### src/rtl/uart_pkg.sv
// Shared UART definitions: receiver/transmitter FSM states and parity mode codes.
package uart_pkg;

  typedef enum logic [2:0] {
    ST_IDLE,
    ST_START,
    ST_DATA,
    ST_PAR,
    ST_STOP
  } uart_state_e;

  localparam int PAR_NONE = 0;
  localparam int PAR_ODD  = 1;
  localparam int PAR_EVEN = 2;

  function automatic logic maj3(input logic [2:0] s);
    return (s[0] & s[1]) | (s[0] & s[2]) | (s[1] & s[2]);
  endfunction

endpackage

### src/rtl/uart_rx_sync.sv
// Line synchronizer plus 3-sample majority voter for the UART receiver.
// vote is the majority of rxs over this cycle and the two before it.
module uart_rx_sync
  import uart_pkg::*;
(
  input  logic sampleclk,
  input  logic reset,
  input  logic uart_rx,
  output logic rxs,
  output logic vote
);

  logic       meta;
  logic [1:0] hist;

  // Flops reset to the idle-high line level so reset never looks like a start bit.
  always_ff @(posedge sampleclk) begin
    if (reset) begin
      meta <= 1'b1;
      rxs  <= 1'b1;
      hist <= 2'b11;
    end else begin
      meta <= uart_rx;
      rxs  <= meta;
      hist <= {hist[0], rxs};
    end
  end

  assign vote = maj3({hist, rxs});

endmodule

### src/rtl/uart_rx_core.sv
// Oversampling UART receiver: start/data/parity/stop FSM with a one-deep
// holding register and valid/ready handoff.
module uart_rx_core
  import uart_pkg::*;
#(
  parameter int DATA_BITS  = 8,
  parameter int OVERSAMPLE = 16,
  parameter int PARITY     = 0,
  parameter int STOP_BITS  = 1
) (
  input  logic                 sampleclk,
  input  logic                 reset,
  input  logic                 UART_RX,
  output logic [DATA_BITS-1:0] RX_DATA,
  output logic                 RX_VALID,
  input  logic                 RX_READY,
  output logic                 PARITY_ERR,
  output logic                 FRAME_ERR,
  output logic                 OVERRUN,
  output logic                 RX_BUSY
);

  if (DATA_BITS < 5 || DATA_BITS > 9) begin : g_bad_data_bits
    $error("uart_rx_core: DATA_BITS must be 5..9");
  end
  if (OVERSAMPLE < 8 || OVERSAMPLE > 64 || (OVERSAMPLE % 2) != 0) begin : g_bad_oversample
    $error("uart_rx_core: OVERSAMPLE must be even and 8..64");
  end
  if (PARITY != PAR_NONE && PARITY != PAR_ODD && PARITY != PAR_EVEN) begin : g_bad_parity
    $error("uart_rx_core: PARITY must be 0, 1 or 2");
  end
  if (STOP_BITS < 1 || STOP_BITS > 2) begin : g_bad_stop_bits
    $error("uart_rx_core: STOP_BITS must be 1 or 2");
  end

  localparam int            CW      = $clog2(OVERSAMPLE);
  localparam logic [CW-1:0] VOTE_AT = CW'(OVERSAMPLE / 2 + 1);
  localparam logic [CW-1:0] LAST_T  = CW'(OVERSAMPLE - 1);
  localparam logic          PAR_EXP = (PARITY == PAR_ODD);

  uart_state_e          state;
  logic [CW-1:0]        tcnt;
  logic [DATA_BITS-1:0] bit_oh;
  logic [DATA_BITS-1:0] shreg;
  logic                 par_bit;
  logic                 ferr_acc;
  logic                 stop_idx;
  logic                 armed;
  logic                 rxs;
  logic                 vote;
  logic                 mid;
  logic                 eob;
  logic                 last_stop;
  logic                 handshake;
  logic                 frame_perr;
  logic                 frame_ferr;

  uart_rx_sync u_sync (
    .sampleclk (sampleclk),
    .reset     (reset),
    .uart_rx   (UART_RX),
    .rxs       (rxs),
    .vote      (vote)
  );

  assign mid        = (tcnt == VOTE_AT);
  assign eob        = (tcnt == LAST_T);
  assign last_stop  = (STOP_BITS == 1) ? 1'b1 : stop_idx;
  assign handshake  = RX_VALID & RX_READY;
  assign frame_perr = (PARITY != PAR_NONE) && ((^shreg ^ par_bit) != PAR_EXP);
  assign frame_ferr = ferr_acc | ~vote;
  assign RX_BUSY    = (state != ST_IDLE);

  always_ff @(posedge sampleclk) begin
    if (reset) begin
      state      <= ST_IDLE;
      tcnt       <= '0;
      bit_oh     <= '0;
      shreg      <= '0;
      par_bit    <= 1'b0;
      ferr_acc   <= 1'b0;
      stop_idx   <= 1'b0;
      armed      <= 1'b0;
      RX_DATA    <= '0;
      RX_VALID   <= 1'b0;
      PARITY_ERR <= 1'b0;
      FRAME_ERR  <= 1'b0;
      OVERRUN    <= 1'b0;
    end else begin
      if (state == ST_IDLE) tcnt <= (armed && !rxs) ? CW'(1) : '0;
      else                  tcnt <= eob ? '0 : tcnt + 1'b1;

      // Completion below overrides this when a frame lands in the same cycle.
      if (handshake) begin
        RX_VALID   <= 1'b0;
        PARITY_ERR <= 1'b0;
        FRAME_ERR  <= 1'b0;
        OVERRUN    <= 1'b0;
      end

      case (state)
        ST_IDLE: begin
          if (rxs) armed <= 1'b1;
          else if (armed) begin
            state    <= ST_START;
            bit_oh   <= DATA_BITS'(1);
            ferr_acc <= 1'b0;
            stop_idx <= 1'b0;
          end
        end
        ST_START: begin
          if (mid && vote) state <= ST_IDLE;
          else if (eob)    state <= ST_DATA;
        end
        ST_DATA: begin
          if (mid) shreg <= {vote, shreg[DATA_BITS-1:1]};
          if (eob) begin
            bit_oh <= bit_oh << 1;
            if (bit_oh[DATA_BITS-1]) state <= (PARITY == PAR_NONE) ? ST_STOP : ST_PAR;
          end
        end
        ST_PAR: begin
          if (mid) par_bit <= vote;
          if (eob) state <= ST_STOP;
        end
        ST_STOP: begin
          if (mid) begin
            if (last_stop) begin
              // Leave mid-bit so the next start edge can be caught early.
              state <= ST_IDLE;
              armed <= 1'b0;
              if (!RX_VALID || RX_READY) begin
                RX_DATA    <= shreg;
                PARITY_ERR <= frame_perr;
                FRAME_ERR  <= frame_ferr;
                RX_VALID   <= 1'b1;
              end else begin
                OVERRUN <= 1'b1;
              end
            end else begin
              ferr_acc <= ferr_acc | ~vote;
            end
          end else if (eob) begin
            stop_idx <= 1'b1;
          end
        end
        default: state <= ST_IDLE;
      endcase
    end
  end

endmodule

### config.mk
export PLATFORM = asap7
export DESIGN_NAME = uart_rx_core
export DESIGN_NICKNAME = d
export VERILOG_FILES = /design/src/rtl/uart_pkg.sv /design/src/rtl/uart_rx_sync.sv /design/src/rtl/uart_rx_core.sv
export SDC_FILE = /design/constraint.sdc
export NUM_CORES = 1
export LEC_CHECK = 0
export BUFFER_PORTS_ARGS = -buffer_cell BUFx4_ASAP7_75t_R
export CAP_MARGIN = 10
export CORE_AREA = 1 1 10.4 10.6
export CORNER = TC
export CTS_CLUSTER_DIAMETER = 15
export CTS_CLUSTER_SIZE = 16
export DETAILED_ROUTE_END_ITERATION = 8
export DIE_AREA = 0 0 11.4 11.6
export GPL_ROUTABILITY_DRIVEN = 0
export PLACE_DENSITY_LB_ADDON = 0.3
export SYNTH_ARGS = -nofsm -noshare
export SYNTH_HDL_FRONTEND = slang
export SYNTH_SLANG_ARGS = --single-unit
### constraint.sdc
# times in ps, capacitances in fF
create_clock -name sampleclk -period 270 [get_ports sampleclk]
set_clock_uncertainty 5 [all_clocks]
set_input_delay 13.5 -clock sampleclk [delete_from_list [all_inputs] [get_ports sampleclk]]
set_output_delay 13.5 -clock sampleclk [all_outputs]
set_load 5 [all_outputs]
### asap7_excerpts/config.mk
# Some lines of asap7/config.mk
# The design's config.mk overrides what is set with ?=.
export DONT_USE_CELLS          = *x1p*_ASAP7* *xp*_ASAP7*
export DONT_USE_CELLS          += SDF* ICG*
export MIN_ROUTING_LAYER       ?= M2
export MIN_CLK_ROUTING_LAYER   ?= M4
export MAX_ROUTING_LAYER       ?= M7
### asap7_excerpts/tech.lef
# Some lines of asap7/lef/asap7_tech_1x_201209.lef
LAYER M2
  TYPE ROUTING ;
  DIRECTION HORIZONTAL ;
  WIDTH 0.018 ;
  PITCH 0.045 0.036 ;
END M2
LAYER M3
  TYPE ROUTING ;
  DIRECTION VERTICAL ;
  PITCH 0.036 ;
  WIDTH 0.018 ;
END M3
LAYER M4
  TYPE ROUTING ;
  DIRECTION HORIZONTAL ;
  PITCH 0.048 ;
  WIDTH 0.024 ;
END M4
LAYER M5
  TYPE ROUTING ;
  DIRECTION VERTICAL ;
  PITCH 0.048 ;
  WIDTH 0.024 ;
END M5
LAYER M6
  TYPE ROUTING ;
  DIRECTION HORIZONTAL ;
  PITCH 0.064 ;
  WIDTH 0.032 ;
END M6
LAYER M7
  TYPE ROUTING ;
  DIRECTION VERTICAL ;
  PITCH 0.064 ;
  WIDTH 0.032 ;
  TYPE ROUTING ;
  DIRECTION VERTICAL ;
END M7
# Some lines of asap7/lef/asap7sc7p5t_28_R_1x_220121a.lef
SITE asap7sc7p5t
  CLASS CORE ;
  SIZE 0.054 BY 0.270 ;
END asap7sc7p5t
### asap7_excerpts/setRC.tcl
# Some lines of asap7/setRC.tcl
# kohm/um and fF/um, for estimates until the routed wires are extracted.
set_layer_rc -layer M2 -resistance 4.62311E-02 -capacitance 1.84542E-01
set_layer_rc -layer M3 -resistance 3.63251E-02 -capacitance 1.53955E-01
set_layer_rc -layer M4 -resistance 2.03083E-02 -capacitance 1.89434E-01
set_layer_rc -layer M5 -resistance 1.93005E-02 -capacitance 1.71593E-01
set_layer_rc -layer M6 -resistance 1.18619E-02 -capacitance 1.76146E-01
set_layer_rc -layer M7 -resistance 1.25311E-02 -capacitance 1.47030E-01
set_wire_rc -signal -resistance 3.23151E-02 -capacitance 1.73323E-01
set_wire_rc -clock -resistance 5.13971E-02 -capacitance 1.44549E-01
### asap7_excerpts/cells.lib
/* Parts of the Liberty data used for synthesis and timing (excerpt, values as in the source). It
   holds, for a selection of cell families, the type with the most total area after synthesis of the
   first run. It also covers part of the worst setup path after synthesis of the first run. Delay
   tables are given for some arcs of that path, cut to the rows and columns near its slews and
   loads. Further tables are examples, with their first few index points only. All files have the
   units and conditions of the first. Other cells, attributes and tables are omitted. */
/* asap7/lib/NLDM/asap7sc7p5t_AO_RVT_TT_nldm_211120.lib.gz */
library (asap7sc7p5t_AO_RVT_TT_nldm_211120) {
  delay_model : table_lookup;
  capacitive_load_unit (1,ff);
  leakage_power_unit : "1pW";
  time_unit : "1ps";
  voltage_unit : "1V";
  nom_temperature : 25;
  nom_voltage : 0.7;
  operating_conditions (PVT_0P7V_25C) {
    process : 1;
    temperature : 25;
    voltage : 0.7;
  }
  lu_table_template (delay_template_7x7_x1) {
    variable_1 : input_net_transition;
    variable_2 : total_output_net_capacitance;
  }
  cell (AOI21x1_ASAP7_75t_R) {
    area : 0.11664;
    pin (Y) {
      direction : output;
      function : "(!A1 * !B) + (!A2 * !B)";
      timing () {
        related_pin : "A2";
        timing_sense : negative_unate;
        timing_type : combinational;
        cell_rise (delay_template_7x7_x1) {
          index_1 ("10, 20, 40");
          index_2 ("0.36, 0.72, 1.44");
          values ( \
            "10.205, 11.6247, 14.4887", \
            "12.4691, 14.1163, 17.1697", \
            "15.6743, 17.6764, 21.3561" \
          );
        }
      }
    }
    pin (A1) {
      direction : input;
      capacitance : 1.11252;
      rise_capacitance : 1.09883;
      fall_capacitance : 1.11252;
    }
    pin (A2) {
      direction : input;
      capacitance : 0.963289;
      rise_capacitance : 0.963289;
      fall_capacitance : 0.962465;
    }
    pin (B) {
      direction : input;
      capacitance : 1.13437;
      rise_capacitance : 1.13437;
      fall_capacitance : 1.1324;
    }
  }
}
/* asap7/lib/NLDM/asap7sc7p5t_INVBUF_RVT_TT_nldm_220122.lib.gz */
library (asap7sc7p5t_INVBUF_RVT_TT_nldm_211120) {
  cell (INVx1_ASAP7_75t_R) {
    area : 0.04374;
    leakage_power () {
      value : 51.1588;
    }
    pin (Y) {
      direction : output;
      function : "!A";
    }
    pin (A) {
      direction : input;
      capacitance : 0.619928;
      rise_capacitance : 0.619928;
      fall_capacitance : 0.619647;
    }
  }
}
/* asap7/lib/NLDM/asap7sc7p5t_OA_RVT_TT_nldm_211120.lib.gz */
library (asap7sc7p5t_OA_RVT_TT_nldm_211120) {
  cell (OA211x2_ASAP7_75t_R) {
    area : 0.11664;
    leakage_power () {
      value : 158.446;
    }
    pin (Y) {
      direction : output;
      function : "(A1 * B * C) + (A2 * B * C)";
    }
    pin (A1) {
      direction : input;
      capacitance : 0.488092;
      rise_capacitance : 0.483123;
      fall_capacitance : 0.488092;
    }
    pin (A2) {
      direction : input;
      capacitance : 0.516908;
      rise_capacitance : 0.516651;
      fall_capacitance : 0.516908;
    }
    pin (B) {
      direction : input;
      capacitance : 0.393812;
      rise_capacitance : 0.393812;
      fall_capacitance : 0.387549;
    }
    pin (C) {
      direction : input;
      capacitance : 0.404454;
      rise_capacitance : 0.404454;
      fall_capacitance : 0.395856;
    }
  }
}
/* asap7/lib/NLDM/asap7sc7p5t_SEQ_RVT_TT_nldm_220123.lib */
library (asap7sc7p5t_SEQ_RVT_TT_nldm_220123) {
  lu_table_template (delay_template_7x7) {
    variable_1 : input_net_transition;
    variable_2 : total_output_net_capacitance;
  }
  power_lut_template (passive_power_template_7x1) {
    variable_1 : input_transition_time;
  }
  cell (DFFHQNx1_ASAP7_75t_R) {
    area : 0.2916;
    leakage_power () {
      value : 229.737;
    }
    pin (QN) {
      direction : output;
      function : "IQN";
      timing () {
        related_pin : "CLK";
        timing_sense : non_unate;
        timing_type : rising_edge;
        cell_fall (delay_template_7x7) {
          index_1 ("5, 10");
          index_2 ("1.44, 2.88, 5.76");
          values ( \
            "50.6291, 58.9449, 71.3712", \
            "52.3665, 60.6831, 73.1098" \
          );
        }
      }
    }
    pin (CLK) {
      direction : input;
      capacitance : 0.474736;
      rise_capacitance : 0.474467;
      fall_capacitance : 0.474736;
      internal_power () {
        when : "(!D * !QN)";
        fall_power (passive_power_template_7x1) {
          index_1 ("5, 10");
          values ( \
            "0.573837, 0.570405" \
          );
        }
      }
    }
    pin (D) {
      direction : input;
      capacitance : 0.558822;
      rise_capacitance : 0.558822;
      fall_capacitance : 0.555706;
    }
    ff (IQN,IQNN) {
      clocked_on : "CLK";
      next_state : "!D";
    }
  }
}
/* asap7/lib/NLDM/asap7sc7p5t_SIMPLE_RVT_TT_nldm_211120.lib.gz */
library (asap7sc7p5t_SIMPLE_RVT_TT_nldm_211120) {
  lu_table_template (delay_template_7x7_x1) {
    variable_1 : input_net_transition;
    variable_2 : total_output_net_capacitance;
  }
  cell (AND2x2_ASAP7_75t_R) {
    area : 0.08748;
    leakage_power () {
      value : 149.786;
    }
    pin (Y) {
      direction : output;
      function : "(A * B)";
    }
    pin (A) {
      direction : input;
      capacitance : 0.483326;
      rise_capacitance : 0.483326;
      fall_capacitance : 0.470103;
    }
    pin (B) {
      direction : input;
      capacitance : 0.526322;
      rise_capacitance : 0.526025;
      fall_capacitance : 0.526322;
    }
  }
  cell (AND5x2_ASAP7_75t_R) {
    area : 0.2916;
    pin (Y) {
      direction : output;
      function : "(A * B * C * D * E)";
      timing () {
        related_pin : "E";
        timing_sense : positive_unate;
        timing_type : combinational;
        cell_fall (delay_template_7x7_x1) {
          index_1 ("10, 20");
          index_2 ("5.76, 11.52");
          values ( \
            "37.8645, 48.0414", \
            "41.3884, 51.5663" \
          );
        }
      }
    }
    pin (A) {
      direction : input;
      capacitance : 0.997415;
      rise_capacitance : 0.99156;
      fall_capacitance : 0.997415;
    }
    pin (B) {
      direction : input;
      capacitance : 0.948971;
      rise_capacitance : 0.948971;
      fall_capacitance : 0.914831;
    }
    pin (C) {
      direction : input;
      capacitance : 0.977818;
      rise_capacitance : 0.977818;
      fall_capacitance : 0.94302;
    }
    pin (D) {
      direction : input;
      capacitance : 0.947618;
      rise_capacitance : 0.947618;
      fall_capacitance : 0.90668;
    }
    pin (E) {
      direction : input;
      capacitance : 0.934934;
      rise_capacitance : 0.934934;
      fall_capacitance : 0.895598;
    }
  }
  cell (NAND2x1_ASAP7_75t_R) {
    area : 0.08748;
    leakage_power () {
      value : 91.2355;
    }
    pin (Y) {
      direction : output;
      function : "(!A) + (!B)";
    }
    pin (A) {
      direction : input;
      capacitance : 0.990183;
      rise_capacitance : 0.990183;
      fall_capacitance : 0.953971;
    }
    pin (B) {
      direction : input;
      capacitance : 0.990331;
      rise_capacitance : 0.988843;
      fall_capacitance : 0.990331;
    }
  }
  cell (OR3x1_ASAP7_75t_R) {
    area : 0.08748;
    pin (Y) {
      direction : output;
      function : "(A) + (B) + (C)";
      timing () {
        related_pin : "B";
        timing_sense : positive_unate;
        timing_type : combinational;
        cell_fall (delay_template_7x7_x1) {
          index_1 ("5, 10");
          index_2 ("0.72, 1.44");
          values ( \
            "27.4302, 31.0292", \
            "28.5706, 32.1562" \
          );
        }
      }
    }
    pin (A) {
      direction : input;
      capacitance : 0.591509;
      rise_capacitance : 0.591509;
      fall_capacitance : 0.589412;
    }
    pin (B) {
      direction : input;
      capacitance : 0.553062;
      rise_capacitance : 0.541743;
      fall_capacitance : 0.553062;
    }
    pin (C) {
      direction : input;
      capacitance : 0.553348;
      rise_capacitance : 0.540973;
      fall_capacitance : 0.553348;
    }
  }
}
# After elaboration in Yosys (flattened, before gate mapping)
# Index checks and enable logic that the tools add are counted.
[classes] addsub=1 n_bitwise=7 eq_ne=14 reduce_logical=14 muxes=35
[op_table] operator="2-to-1 mux 3 bit" count=8
[op_table] operator="2-to-1 mux 8 bit" count=3
[op_table] operator="2-to-1 mux 1 bit" count=19
[op_table] operator="case mux 8 bit (2 select lines)" count=1
[op_table] operator="case mux 3 bit (5 select lines)" count=1
[op_table] operator="inequality test 2 bit, second input constant" count=6
[op_table] operator="equality test 4 bit, second input constant" count=2
[op_table] operator="2-to-1 mux 4 bit" count=2
[op_table] operator="AND reduction 7 bit" count=1
[op_table] operator="equality test 3 x 2 -> 1 bit, second input constant" count=2
[op_table] operator="AND reduction 3 bit" count=2
[op_table] operator="adder 4 x 1 -> 4 bit, second input constant" count=1
[op_table] operator="bitwise AND 1 bit" count=4
[op_table] operator="AND reduction 4 bit" count=1
[op_table] operator="nonzero test 2 bit" count=2
[op_table] operator="equality test 3 x 1 -> 1 bit, second input constant" count=1
[op_table] operator="equality test 3 bit, second input constant" count=1
[op_table] operator="zero test 3 bit" count=1
[op_table] operator="inequality test 3 bit, second input constant" count=1
[op_table] operator="nonzero test 3 bit" count=1
[op_table] operator="logical AND 1 bit" count=2
[op_table] operator="zero test 1 bit" count=2
[op_table] operator="inequality test 2 x 1 -> 1 bit, second input constant" count=1
[op_table] operator="bitwise OR 1 bit" count=2
[op_table] operator="4 further kinds" count=4
[word_totals] inputBits=4 ff_bits=40 out_inout_bits=13

# Depth between registers and ports, before layout
# Gate-level depths: netlist of the first run.
[logic_depth] depth_word=7 mapped_depth=8 depth_no_buf=5

# Hierarchy
# A second synthesis of the first run with hierarchy kept.
[unflattened] cells_unflattened=183 hier_area_um2=24.669
[by_module_without_submodules] mod="uart_rx_core" area_per_inst_um2=22.861 cells_per_inst=171 n_inst=1
[by_module_without_submodules] mod="uart_rx_sync" area_per_inst_um2=1.808 cells_per_inst=12 n_inst=1

# Least setup slack after synthesis of the first run
# No wires, ideal clock.
[synth_timing] kind="reg-to-reg" startpoint="register tcnt[1]" endpoint="register FRAME_ERR" path_buffers=2 slack_ps=8.0 t_arrival_ps=236.0 synth_period_minus_slack_ps=262.0 stages_incl_launch_ff=8 path_cell_list="DFFHQNx1 -> AND2x4 -> AND5x2 -> OA21x2 -> BUFx12f -> BUFx12f -> OR3x1 -> AOI21x1"
[synth_between] elab_chain_cells=3
[synth_rtl] element="start, declared" line="uart_rx_core.sv:42" rtl="logic [CW-1:0] tcnt;"
[synth_rtl] element="start signal, assigned" line="uart_rx_core.sv:90" rtl="if (state == ST_IDLE) tcnt <= (armed && !rxs) ? CW'(1) : '0;"
[synth_rtl] element="start signal, assigned" line="uart_rx_core.sv:91" rtl="else tcnt <= eob ? '0 : tcnt + 1'b1;"
[synth_rtl] element="equality test 4 bit" line="uart_rx_core.sv:66" rtl="assign mid = (tcnt == VOTE_AT);"
[synth_rtl] element="2-to-1 mux 1 bit" line="uart_rx_core.sv:127" rtl="if (mid) begin"
[synth_rtl] element="2-to-1 mux 1 bit" line="uart_rx_core.sv:101" rtl="case (state)"
[synth_rtl] element="end signal, assigned" line="uart_rx_core.sv:135" rtl="FRAME_ERR <= frame_ferr;"
[synth_rtl] element="end, declared" line="uart_rx_core.sv:18" rtl="output logic FRAME_ERR,"
# No other way between the ends.
# A chain may end at the register's enable or synchronous reset.

# Worst setup path in the final report of the first run
[layout_timing] startpoint="register state[2]" endpoint="output RX_BUSY"
[layout_between] elab_chain_cells=1
[layout_rtl] element="start, declared" line="uart_rx_core.sv:41" rtl="uart_state_e state;"
[layout_rtl] element="start signal, assigned" line="uart_rx_core.sv:119" rtl="if (bit_oh[DATA_BITS-1]) state <= (PARITY == PAR_NONE) ? ST_STOP : ST_PAR;"
[layout_rtl] element="nonzero test 3 bit" line="uart_rx_core.sv:72" rtl="assign RX_BUSY = (state != ST_IDLE);"
[layout_rtl] element="end, declared" line="uart_rx_core.sv:20" rtl="output logic RX_BUSY"
# No other way between the ends.

# Cells and area after synthesis of the first run, for the excerpt's cell types
[synth_cells_by_type] cell="DFFHQNx1" count=40 total_area_um2=11.664
[synth_cells_by_type] cell="NAND2x1" count=27 total_area_um2=2.362
[synth_cells_by_type] cell="OA211x2" count=20 total_area_um2=2.333
[synth_cells_by_type] cell="INVx1" count=24 total_area_um2=1.050
[synth_cells_by_type] cell="AND2x2" count=11 total_area_um2=0.962
[synth_cells_by_type] cell="OR3x1" count=6 total_area_um2=0.525
[synth_cells_by_type] cell="AOI21x1" count=3 total_area_um2=0.350
[synth_cells_by_type] cell="AND5x2" count=1 total_area_um2=0.292
[synth_cells_by_type] cell="other types (21)" count=55 total_area_um2=6.182
[synth_cells_by_type] cell="all cells" count=187 total_area_um2=25.719

# Worst setup path after synthesis of the first run, arc by arc
# No wires, ideal clock.
[synth_launch] kind="reg-to-reg" launch_clock_arrival_ps=0.0
[synth_path_arcs] cell="DFFHQNx1" pins="CLK to QN" edge_in_out="rise to fall" input_slew_ps=0.0 fanout=6 load_fF=4.97 arc_delay_ps=66.2 out_arrival_ps=66.2
[synth_path_arcs] cell="AND2x4" pins="A to Y" edge_in_out="fall to fall" input_slew_ps=48.2 fanout=3 load_fF=2.41 arc_delay_ps=32.9 out_arrival_ps=99.1
[synth_path_arcs] cell="AND5x2" pins="E to Y" edge_in_out="fall to fall" input_slew_ps=10.3 fanout=4 load_fF=2.70 arc_delay_ps=32.6 out_arrival_ps=131.7
[synth_path_arcs] cell="OA21x2" pins="B to Y" edge_in_out="fall to fall" input_slew_ps=15.3 fanout=1 load_fF=2.34 arc_delay_ps=22.5 out_arrival_ps=154.1
[synth_path_arcs] cell="BUFx12f" pins="A to Y" edge_in_out="fall to fall" input_slew_ps=14.8 fanout=10 load_fF=10.81 arc_delay_ps=21.9 out_arrival_ps=176.0
[synth_path_arcs] cell="BUFx12f" pins="A to Y" edge_in_out="fall to fall" input_slew_ps=11.8 fanout=10 load_fF=5.64 arc_delay_ps=18.7 out_arrival_ps=194.7
[synth_path_arcs] cell="OR3x1" pins="B to Y" edge_in_out="fall to fall" input_slew_ps=8.5 fanout=1 load_fF=0.96 arc_delay_ps=29.4 out_arrival_ps=224.1
[synth_path_arcs] cell="AOI21x1" pins="A2 to Y" edge_in_out="fall to rise" input_slew_ps=13.7 fanout=1 load_fF=0.56 arc_delay_ps=11.9 out_arrival_ps=236.0
[synth_path_end] t_arrival_ps=236.0 required_time_ps=244.0 slack_ps=8.0

==> run_results.csv, run 1 <==
group,metric,value,unit
run_status,status,"complete, no violations",
cells_and_area,syn_to_final_growth,18.9,%
power,leakage,30.9,nW
global_route,grt_pass1_vias,1581,
job,maxCapViolCount,0,
sta,max_freq,3840,MHz
sta,finalCritPeriodShare,96.5,%
die,start_util,29.1,%
detailed_routing,drt-total-wl,399,um
synth,yosys_warnings,1,
cells_and_area,fillers,426,
power,cellPowerDensity,14000,nW/um^2
cells_and_area,final_cell_mix,"DFFHQNx1, NAND2x1, INVx1",
cells_and_area,multi_input_area,11.4,um^2
cells_and_area,mostFrequentLayoutCell,"DFFHQNx1",
power,ir_drop,3700,uV
detailed_routing,first_pass_iters,2,
sta,worstMarginPinSlew,78.6,ps
global_route,globalRouteTotalUtil,3.91,%
die,coreArea,88.3,um^2
synth,synth.yosys.seq_area_share,45.4,%
detailed_routing,drtIter0Drc,26,
setup_path,cp_data_arrival_time,242,ps
global_route,grt_pass1_wl,678,um
min_path,hold_class,"input port to flip-flop",
global_route,gr-max-usage-layer,"M2",
cells_and_area,finalNetCount,224,
sta,setup_tns,0,ps
detailed_routing,viasPerCell,5.55,
detailed_routing,wl_per_cell,1.37,um
placement,port-buffer-count,16,
synth,ys_ff_latch,40,
global_route,grt_max_degree,32,
sta,setup_viol,0,
cts,cts.sinks,40,
setup_path,critical_path_class,"flip-flop to primary output",
sta,max-slew-margin-rel,75.4,%
cts,cts-root-buf,"BUFx2",
die,fp.dieH,11.6,um
detailed_routing,vias,1614,
cts,path_clk_slew,41,ps
power,power,0.000427,W
synth,synth_area,25.7,um^2
placement,hpwl,273,um
cells_and_area,diodes,0,
synth,synth.avg_cell_area,0.138,um^2
synth,netlist_instances,187,
setup_path,cp-end-kind,"primary output",
sta,min_period,261,ps
sta,slew_violations,0,
detailed_routing,drtAntennaViolNets,0,
die,die_area,132,um^2
cts,cts_tree,"done",
sta,hold_violations,0,
detailed_routing,drc,0,
cells_and_area,seq_area,11.7,um^2
synth,synth_fp_nets,191,
setup_path,crit_required,252,ps
die,die_width,11.4,um
setup_path,cp_max_fo,4,
cts,cts-buffers-inserted,5,
cts,clock_latency,56,ps
cells_and_area,layout-drive-gt1-share,43.0,%
cts,cts_htree_levels,2,
cts,cts.path.max_buffers,2,
global_route,m4_usage,1.60,%
die,rows,35,
die,ios,17,
global_route,grt-ovfl-total,0,
synth,ys_types,29,
setup_path,startpoint_type,"flip-flop",
global_route,grt_util_m2,8.72,%
global_route,use_m3,7.50,%
[worst max-delay path, cell delays in order, from the launching register on]
cell and delay, ps:
DFFHQNx1 73, AND3x2 38, BUFx3 23, INVx1 16
BUFx4 35
[kinds of logic (layout without fill, tap and decap cells)]
family                     count (synthesis)  count (layout)  share of synthesized area (%)
DFF                                       40              40                           45.4
xor gates and xnor gates                   1               1                          0.624
buffers and inverters                     39              73                           10.5
AOI/OAI and AO/OA                         40              40                           18.7
adders and majority gates                  1               1                          0.510
and+or+nand+nor                           66              66                           24.3
[cells in the mapped netlist (all sizes together)]
| library cell | number | area [um^2] |
|---|---|---|
| MAJ | 1 | 0.131 |
| AO32 | 1 | 0.117 |
| AND2 | 12 | 1.11 |
| AO21 | 2 | 0.175 |
| AND3 | 5 | 0.437 |
| OAI21 | 3 | 0.350 |
| OA21 | 3 | 0.306 |
| AOI21 | 3 | 0.350 |
| OR3 | 6 | 0.525 |
| OAI22 | 8 | 1.17 |
| BUF | 14 | 1.60 |
| NAND2 | 27 | 2.36 |
| OA211 | 20 | 2.33 |
| DFFHQN | 40 | 11.7 |
| NOR2 | 4 | 0.408 |
| AND5 | 1 | 0.292 |
| INV | 25 | 1.11 |
| AND4 | 2 | 0.204 |
| OR2 | 3 | 0.262 |
| OR5 | 1 | 0.117 |
| OR4 | 5 | 0.539 |
| XOR2 | 1 | 0.160 |
[area by class of cell]
type	count	share of cell area, %
Inverter	25	3.62
Clock inverter	2	0.572
Timing Repair Buffer	40	12.2
Clock buffer	6	1.57
Tap cell	70	6.68
Sequential cell	40	38.2
Multi-Input combinational cell	108	37.1
[metal layers]
layer / up-vias / wire [um]
M3: 57 / 187
M2: 853 / 177
M5: 0 / 9
M1: 689 / -
M6: 0 / 0
M4: 15 / 25
M7: - / 0
[sequential cells by signal, indices dropped and copies added, names as in the netlist]
signal	count
RX_DATA	8
bit_oh	8
shreg	8
tcnt	4
state	3
u_sync.hist	2
FRAME_ERR	1
OVERRUN	1
PARITY_ERR	1
RX_VALID	1
armed	1
u_sync.meta	1
u_sync.rxs	1
[power by group]
part,internal [W],total [W],switching [W]
Combinational,0.0000639,0.000138,0.0000738
Sequential,0.000190,0.000198,0.00000812
Clock,0.0000295,0.0000914,0.0000619
Total,0.000284,0.000427,0.000144
[final timing paths]
| path | startpoint | end | slack [ps] | cells after the start |
|---|---|---|---|---|
| worst max-delay path | state[2]$_SDFFE_PP0P_ | RX_BUSY | 9 | 4 |
| worst min-delay path | RX_READY | OVERRUN$_SDFF_PP0_ | 5 | 4 |
| worst max register to register | tcnt[3]$_SDFF_PP0_ | bit_oh[1]$_SDFFE_PP0P_ | 10 | 4 |
| worst min register to register | u_sync.meta$_SDFF_PP1_ | u_sync.rxs$_SDFF_PP1_ | 40 | 1 |
[repair_timing]
item / CTS / global route
resized for setup: 1 / 1
setup buffers: 2 / 2
hold buffers: 8 / 0
hold endpoints to repair: 9 / 0
setup endpoints to repair: 1 / 2
[through the flow]
stage,cells,setup WS [ps],utilization [%],area [um^2],hold WS [ps]
global placement,271,13.9,32.7,28.9,35.5
CTS,289,7.74,34.4,30.3,4.32
detailed placement,271,11.8,32.7,28.9,36.1
global route,291,-0.248,34.6,30.6,1.68
floorplan,187,8.00,-,25.7,18.6
finish,291,9.47,34.6,30.6,5.28
No activity file was read; power rests on OpenSTA's default activity.
==> inputs of run 2 (changes only) <==
--- a/config.mk
+++ b/config.mk
@@ -15,6 +15,7 @@
 export DIE_AREA = 0 0 11.4 11.6
 export GPL_ROUTABILITY_DRIVEN = 0
 export PLACE_DENSITY_LB_ADDON = 0.3
+export SETUP_SLACK_MARGIN = 50.0
 export SYNTH_ARGS = -nofsm -noshare
 export SYNTH_HDL_FRONTEND = slang
 export SYNTH_SLANG_ARGS = --single-unit
==> run 2 against run 1 <==
Compared with the run above: combinational power is 28% higher; register-to-register slack better by 16 ps; sequential share of layout area is 2.1 points lower; critical path depth is 1 higher; routed wire length is 11% higher; sequential power hardly changed; clock-buffer cell count is 1 higher; setup slack better by 17 ps.
==> run_results.csv, run 2 (same netlist as run 1, synthesis figures left out) <==
group,metric,value,unit
cts,cts.path.max_buffers,2,
global_route,grt_pass1_wl,733,um
setup_path,cp-end-kind,"flip-flop",
global_route,grt_max_degree,32,
detailed_routing,drc,0,
setup_path,cp_max_fo,5,
cts,cts-buffers-inserted,5,
placement,port-buffer-count,16,
cts,cts_tree,"done",
setup_path,critical_path_class,"flip-flop to flip-flop",
min_path,min-delay-start,"RX_READY",
setup_path,cp-startpoint,"tcnt[1]$_SDFF_PP0_",
run_status,status,"complete, no violations",
sta,slew_violations,0,
global_route,globalRouteTotalUtil,4.20,%
sta,setup_viol,0,
die,coreArea,88.3,um^2
detailed_routing,first_pass_iters,3,
setup_path,cp_slowest_stage_delay,66,ps
die,ios,17,
setup_path,crit_chain,"OR4x2, OR2x2, AO32x1, NAND2x1, OA211x2",
cells_and_area,mostFrequentLayoutCell,"DFFHQNx1",
global_route,grt-ovfl-total,0,
sta,min_period,244,ps
cells_and_area,finalNetCount,236,
setup_path,crit_required,306,ps
setup_path,r2r-start,"tcnt[1]$_SDFF_PP0_",
setup_path,reg2reg_depth,5,
detailed_routing,vias,1696,
placement,hpwl,277,um
detailed_routing,drt-total-wl,441,um
cts,cts-root-buf,"BUFx2",
job,maxCapViolCount,0,
cells_and_area,layout-drive-gt1-share,48.9,%
sta,max_freq,4110,MHz
die,die_width,11.4,um
min_path,hold_class,"input port to flip-flop",
cells_and_area,fillers,417,
cts,clock_latency,55,ps
die,die_area,132,um^2
sta,finalCritPeriodShare,90.2,%
placement,dpl_cell_area,28.9,um^2
die,fp.dieH,11.6,um
detailed_routing,drtIter0Drc,46,
global_route,grt_pass1_vias,1653,
cts,path_clk_slew,37,ps
sta,worstMarginPinSlew,71.8,ps
sta,rsz0062_at_grt,"true",
sta,max-slew-margin-rel,77.6,%
cts,cts_htree_levels,2,
detailed_routing,dr_wl_m4,29,um
die,rows,35,
setup_path,cp_slowest_cell,"DFFHQNx1",
power,power,0.000472,W
sta,hold_violations,0,
cells_and_area,diodes,0,
cells_and_area,syn_to_final_growth,25.8,%
cells_and_area,reg_top3,"RX_DATA x8, bit_oh x8, shreg x8",
detailed_routing,wl_m2,188,um
cells_and_area,design_area,32.4,um^2
power,cellPowerDensity,14600,nW/um^2
detailed_routing,drtAntennaViolNets,0,
power,ir_drop,4030,uV
setup_path,cp_data_arrival_time,280,ps
cells_and_area,final_cell_mix,"DFFHQNx1, NAND2x1, INVx1, BUFx3, OA211x2",
power,leakage,34.8,nW
cts,cts.sinks,40,
sta,setup_tns,0,ps
detailed_routing,wl_m3,216,um
die,start_util,29.1,%
detailed_routing,viasPerCell,5.60,
setup_path,startpoint_type,"flip-flop",
detailed_routing,wl_per_cell,1.46,um
min_path,hold_depth,4,
==> run 2: worst max-delay path, delay by kind of cell, from the launching register on <==
kind            cells  cell delay, ps
simple gates        3              96
flops               1              66
compound gates      2              63
==> run 2: cell type report <==
type	instances	area, um^2	share of cell area [%]
Tap cell	70	2.04	6.31
Timing Repair Buffer	49	4.77	14.7
Clock inverter	1	0.0729	0.225
Clock buffer	7	0.642	1.98
Multi-Input combinational cell	111	12.0	37.0
Inverter	25	1.17	3.61
Sequential cell	40	11.7	36.1
==> run 2: path summary, 6_finish.rpt <==
kind / end / slack, ps
setup / recovery: state[0]$_SDFFE_PP0P_ / 26
hold / removal: RX_VALID$_SDFF_PP0_ / 5
setup reg to reg: state[0]$_SDFFE_PP0P_ / 26
hold reg to reg: u_sync.rxs$_SDFF_PP1_ / 40
==> run 2: per-layer routing <==
metal	track usage, %	part of all wire (%)	vias up
M7	0	0	-
M6	0	0	0
M5	1.03	1.6	0
M4	1.54	6.6	14
M3	8.34	49	58
M2	9.49	43	905
M1	-	-	719
==> run 2: repair_timing <==
| item | 4_1_cts | 5_1_grt |
|---|---|---|
| resized for setup | 11 | 7 |
| setup buffers | 13 | 2 |
| pin swaps | 11 | 27 |
| cloned | 3 | 0 |
| endpoints found under the setup margin | 32 | 34 |
| hold buffers | 6 | 0 |
| hold endpoints to repair | 9 | 0 |
==> run 2: power breakdown <==
group          switching [W]  internal (W)
registers         0.00000808      0.000190
logic              0.0000844     0.0000927
clock network      0.0000574     0.0000395
total               0.000150      0.000322
==> run 2: stage by stage <==
stage / instances / worst slack, ps / hold slack, ps / util [%]
floorplan: 187 / 17.4 / 18.6 / -
global placement: 271 / 14.4 / 35.0 / 32.7
detailed placement: 271 / 12.4 / 35.6 / 32.7
CTS: 301 / 25.4 / 4.19 / 36.2
global route: 303 / 20.1 / 5.16 / 36.6
finish: 303 / 26.5 / 5.23 / 36.6
==> inputs of run 3 (changes only) <==
--- a/config.mk
+++ b/config.mk
@@ -5,14 +5,15 @@
 export SDC_FILE = /design/constraint.sdc
 export NUM_CORES = 1
 export LEC_CHECK = 0
+export ABC_AREA = 1
 export BUFFER_PORTS_ARGS = -buffer_cell BUFx4_ASAP7_75t_R
 export CAP_MARGIN = 10
-export CORE_AREA = 1 1 10.4 10.6
+export CORE_AREA = 1 1 10.7 10.9
 export CORNER = TC
 export CTS_CLUSTER_DIAMETER = 15
 export CTS_CLUSTER_SIZE = 16
 export DETAILED_ROUTE_END_ITERATION = 8
-export DIE_AREA = 0 0 11.4 11.6
+export DIE_AREA = 0 0 11.7 11.9
 export GPL_ROUTABILITY_DRIVEN = 0
 export PLACE_DENSITY_LB_ADDON = 0.3
 export SETUP_SLACK_MARGIN = 50.0
==> run 3 against run 2 <==
Compared with the run above: setup slack better by 4.7 ps; sequential cell count is the same; core utilization decreased by 1.0 points; design area is 3.5% higher; first-iteration DRC count down 65%; die area up 5.3%; maximum frequency is 2.0% higher; critical path depth is 1 higher; worst hold slack gained 1.3 ps; non-clock buffer count fell by 11; cell count up 5.9%; register-to-register slack improved by 5 ps.
==> run_results.csv, run 3 <==
group,metric,value,unit
synth,synth.top_cell.area_share,43.0,%
power,swShare,22.5,%
job,maxCapViolCount,0,
setup_path,crit_chain,"INVx1, NOR3x1, AND3x2, BUFx6f, AOI21x1, OA21x2",
power,p_int,0.000257,W
power,cellPowerDensity,9920,nW/um^2
cells_and_area,syn_to_final_growth,23.5,%
global_route,grt-ovfl-total,0,
power,p_switching,0.0000748,W
sta,min_period,239,ps
cells_and_area,diodes,0,
sta,max-slew-margin-rel,65.5,%
detailed_routing,wl_per_cell,1.26,um
die,die_width,11.7,um
global_route,grt_util_m2,9.13,%
cells_and_area,mostFrequentLayoutCell,"DFFHQNx1",
cells_and_area,finalNetCount,253,
detailed_routing,drt-total-wl,403,um
setup_path,cp_slowest_stage_delay,68,ps
global_route,gr-max-usage-layer,"M2",
cts,cts.path.max_buffers,2,
die,ios,17,
setup_path,cp_slowest_cell,"DFFHQNx1",
power,leakage,33.8,nW
global_route,grt_pass1_wl,705,um
synth,ys_ff_latch,40,
setup_path,crit_required,310,ps
synth,synth_area,27.1,um^2
synth,synth.avg_cell_area,0.128,um^2
detailed_routing,viasPerCell,5.23,
min_path,hold_class,"input port to flip-flop",
synth,synth.largest_area_cell,"DFFHQNx1",
sta,setup_viol,0,
setup_path,startpoint_type,"flip-flop",
synth,synth_fp_nets,216,
power,p_seq_share,53.4,%
sta,rsz0062_at_grt,"true",
synth,netlist_instances,212,
setup_path,cp_max_fo,8,
sta,setup_tns,0,ps
run_status,status,"complete, no violations",
cells_and_area,layout-drive-gt1-share,38.2,%
cells_and_area,reg_top3,"RX_DATA x8, bit_oh x8, shreg x8",
detailed_routing,first_pass_iters,2,
die,rows,36,
global_route,use_m3,7.03,%
die,die_area,139,um^2
synth,synth_flop_cell,"DFFHQNx1",
cts,clock_latency,55,ps
detailed_routing,drc,0,
cts,cts-root-buf,"BUFx2",
die,coreArea,94.0,um^2
setup_path,cp_data_arrival_time,279,ps
cts,cts-buffers-inserted,5,
cts,cts.sinks,40,
detailed_routing,drtAntennaViolNets,0,
setup_path,critical_path_class,"flip-flop to flip-flop",
sta,slew_violations,0,
setup_path,cp-end-kind,"flip-flop",
detailed_routing,vias,1680,
synth,synth.yosys.seq_area_share,43.0,%
synth,yosys_warnings,1,
synth,ys_types,23,
cts,cts_tree,"done",
synth,synth-async-reset-ratio,0,%
synth,synth_common_cells,"INVx1, DFFHQNx1, NAND2x1",
power,combPwrFrac,7.4,%
synth,synth.area.top_cells,"DFFHQNx1, NAND2x1, AOI21x1",
global_route,grt_pass1_vias,1562,
sta,max_freq,4190,MHz
die,fp.dieH,11.9,um
power,clkPwrFrac,39.1,%
cells_and_area,final_cell_mix,"DFFHQNx1, INVx1, NAND2x1",
sta,finalCritPeriodShare,88.5,%
global_route,globalRouteTotalUtil,3.92,%
die,start_util,28.8,%
cts,cts_htree_levels,2,
cts,path_clk_slew,39,ps
sta,hold_violations,0,
power,ir_drop,3520,uV
power,power,0.000332,W
placement,port-buffer-count,16,
placement,hpwl,283,um
sta,worstMarginPinSlew,110,ps
global_route,grt_max_degree,22,
detailed_routing,drtIter0Drc,16,
synth,yosys.cell_count.top_type,"INVx1",
global_route,m4_usage,1.62,%
==> run 3: changes by cell type after synthesis, sizes merged, moves of 5 or more <==
cell and delta:
AOI21 +16, BUF -6, INV +17, NOR2 +10
OA21 +8, OA211 -10, OAI21 +10, OAI22 -8
OR3 -6, OR4 -5
==> run 3: critical path, delay by kind of cell (launching register included) <==
| kind | cells | cell delay (ps) |
|---|---|---|
| buf+inv | 2 | 53 |
| flops | 1 | 68 |
| compound gates | 2 | 38 |
| simple gates | 2 | 62 |
==> run 3: worst paths after layout <==
kind / slack, ps / end / cells after the start / start
max: 31 / RX_DATA[6]$_SDFFE_PP0P_ / 6 / state[0]$_SDFFE_PP0P_
min: 6 / RX_VALID$_SDFF_PP0_ / 4 / RX_READY
min reg2reg: 40 / u_sync.rxs$_SDFF_PP1_ / 1 / u_sync.meta$_SDFF_PP1_
max reg2reg: 31 / RX_DATA[6]$_SDFFE_PP0P_ / 6 / state[0]$_SDFFE_PP0P_
==> run 3: metrics by stage <==
stage	instances	hold slack [ps]	worst slack (ps)	area, um^2	utilization (%)
floorplan	212	18.6	4.35	27.4	-
global placement	299	41.4	19.1	30.8	32.8
detailed placement	299	41.3	18.1	30.8	32.8
CTS	319	4.52	30.5	33.2	35.3
global route	321	5.43	21.5	33.5	35.6
finish	321	6.49	31.2	33.5	35.6
==> run 3: area by class of cell <==
type / count / area, um^2
Sequential cell: 40 / 11.7
Tap cell: 72 / 2.10
Clock buffer: 7 / 1.01
Multi-Input combinational cell: 122 / 13.2
Timing Repair Buffer: 38 / 3.65
Inverter: 42 / 1.90
Fill cell: 474 / 60.5
==> run 3: cell families after synthesis <==
group / after synthesis / share of synthesized area (%)
compound gates: 56 / 23.5
buf+inv: 50 / 9.36
simple gates: 64 / 23.0
fa+ha+maj: 1 / 0.484
xor+xnor: 1 / 0.592
flops: 40 / 43.0
==> run 3: power by group through the flow <==
stage | combinational [W] | clock (W) | sequential [W]
after global placement | 0.0000220 | 0 | 0.000186
after detailed placement | 0.0000220 | 0 | 0.000185
after CTS | 0.0000243 | 0.000132 | 0.000177
final | 0.0000247 | 0.000130 | 0.000177
after floorplan | 0.0000175 | 0 | 0.000185
after global routing | 0.0000262 | 0.000137 | 0.000177
==> run 3: what timing repair did <==
item                                   in CTS  in global routing
pin swaps                                  10                  5
gates cloned                                1                  0
setup buffers                               9                  2
setup endpoints to repair                  30                 32
gates resized for setup                    12                  3
hold buffers                                3                  0
endpoints found under the hold margin       5                  0
==> run 3: routing by layer <==
metal | up-vias | wire length [um]
M3 | 43 | 178
M4 | 13 | 22
M6 | 0 | 0
M5 | 0 | 10
M2 | 889 | 192
M7 | - | 0
M1 | 735 | -
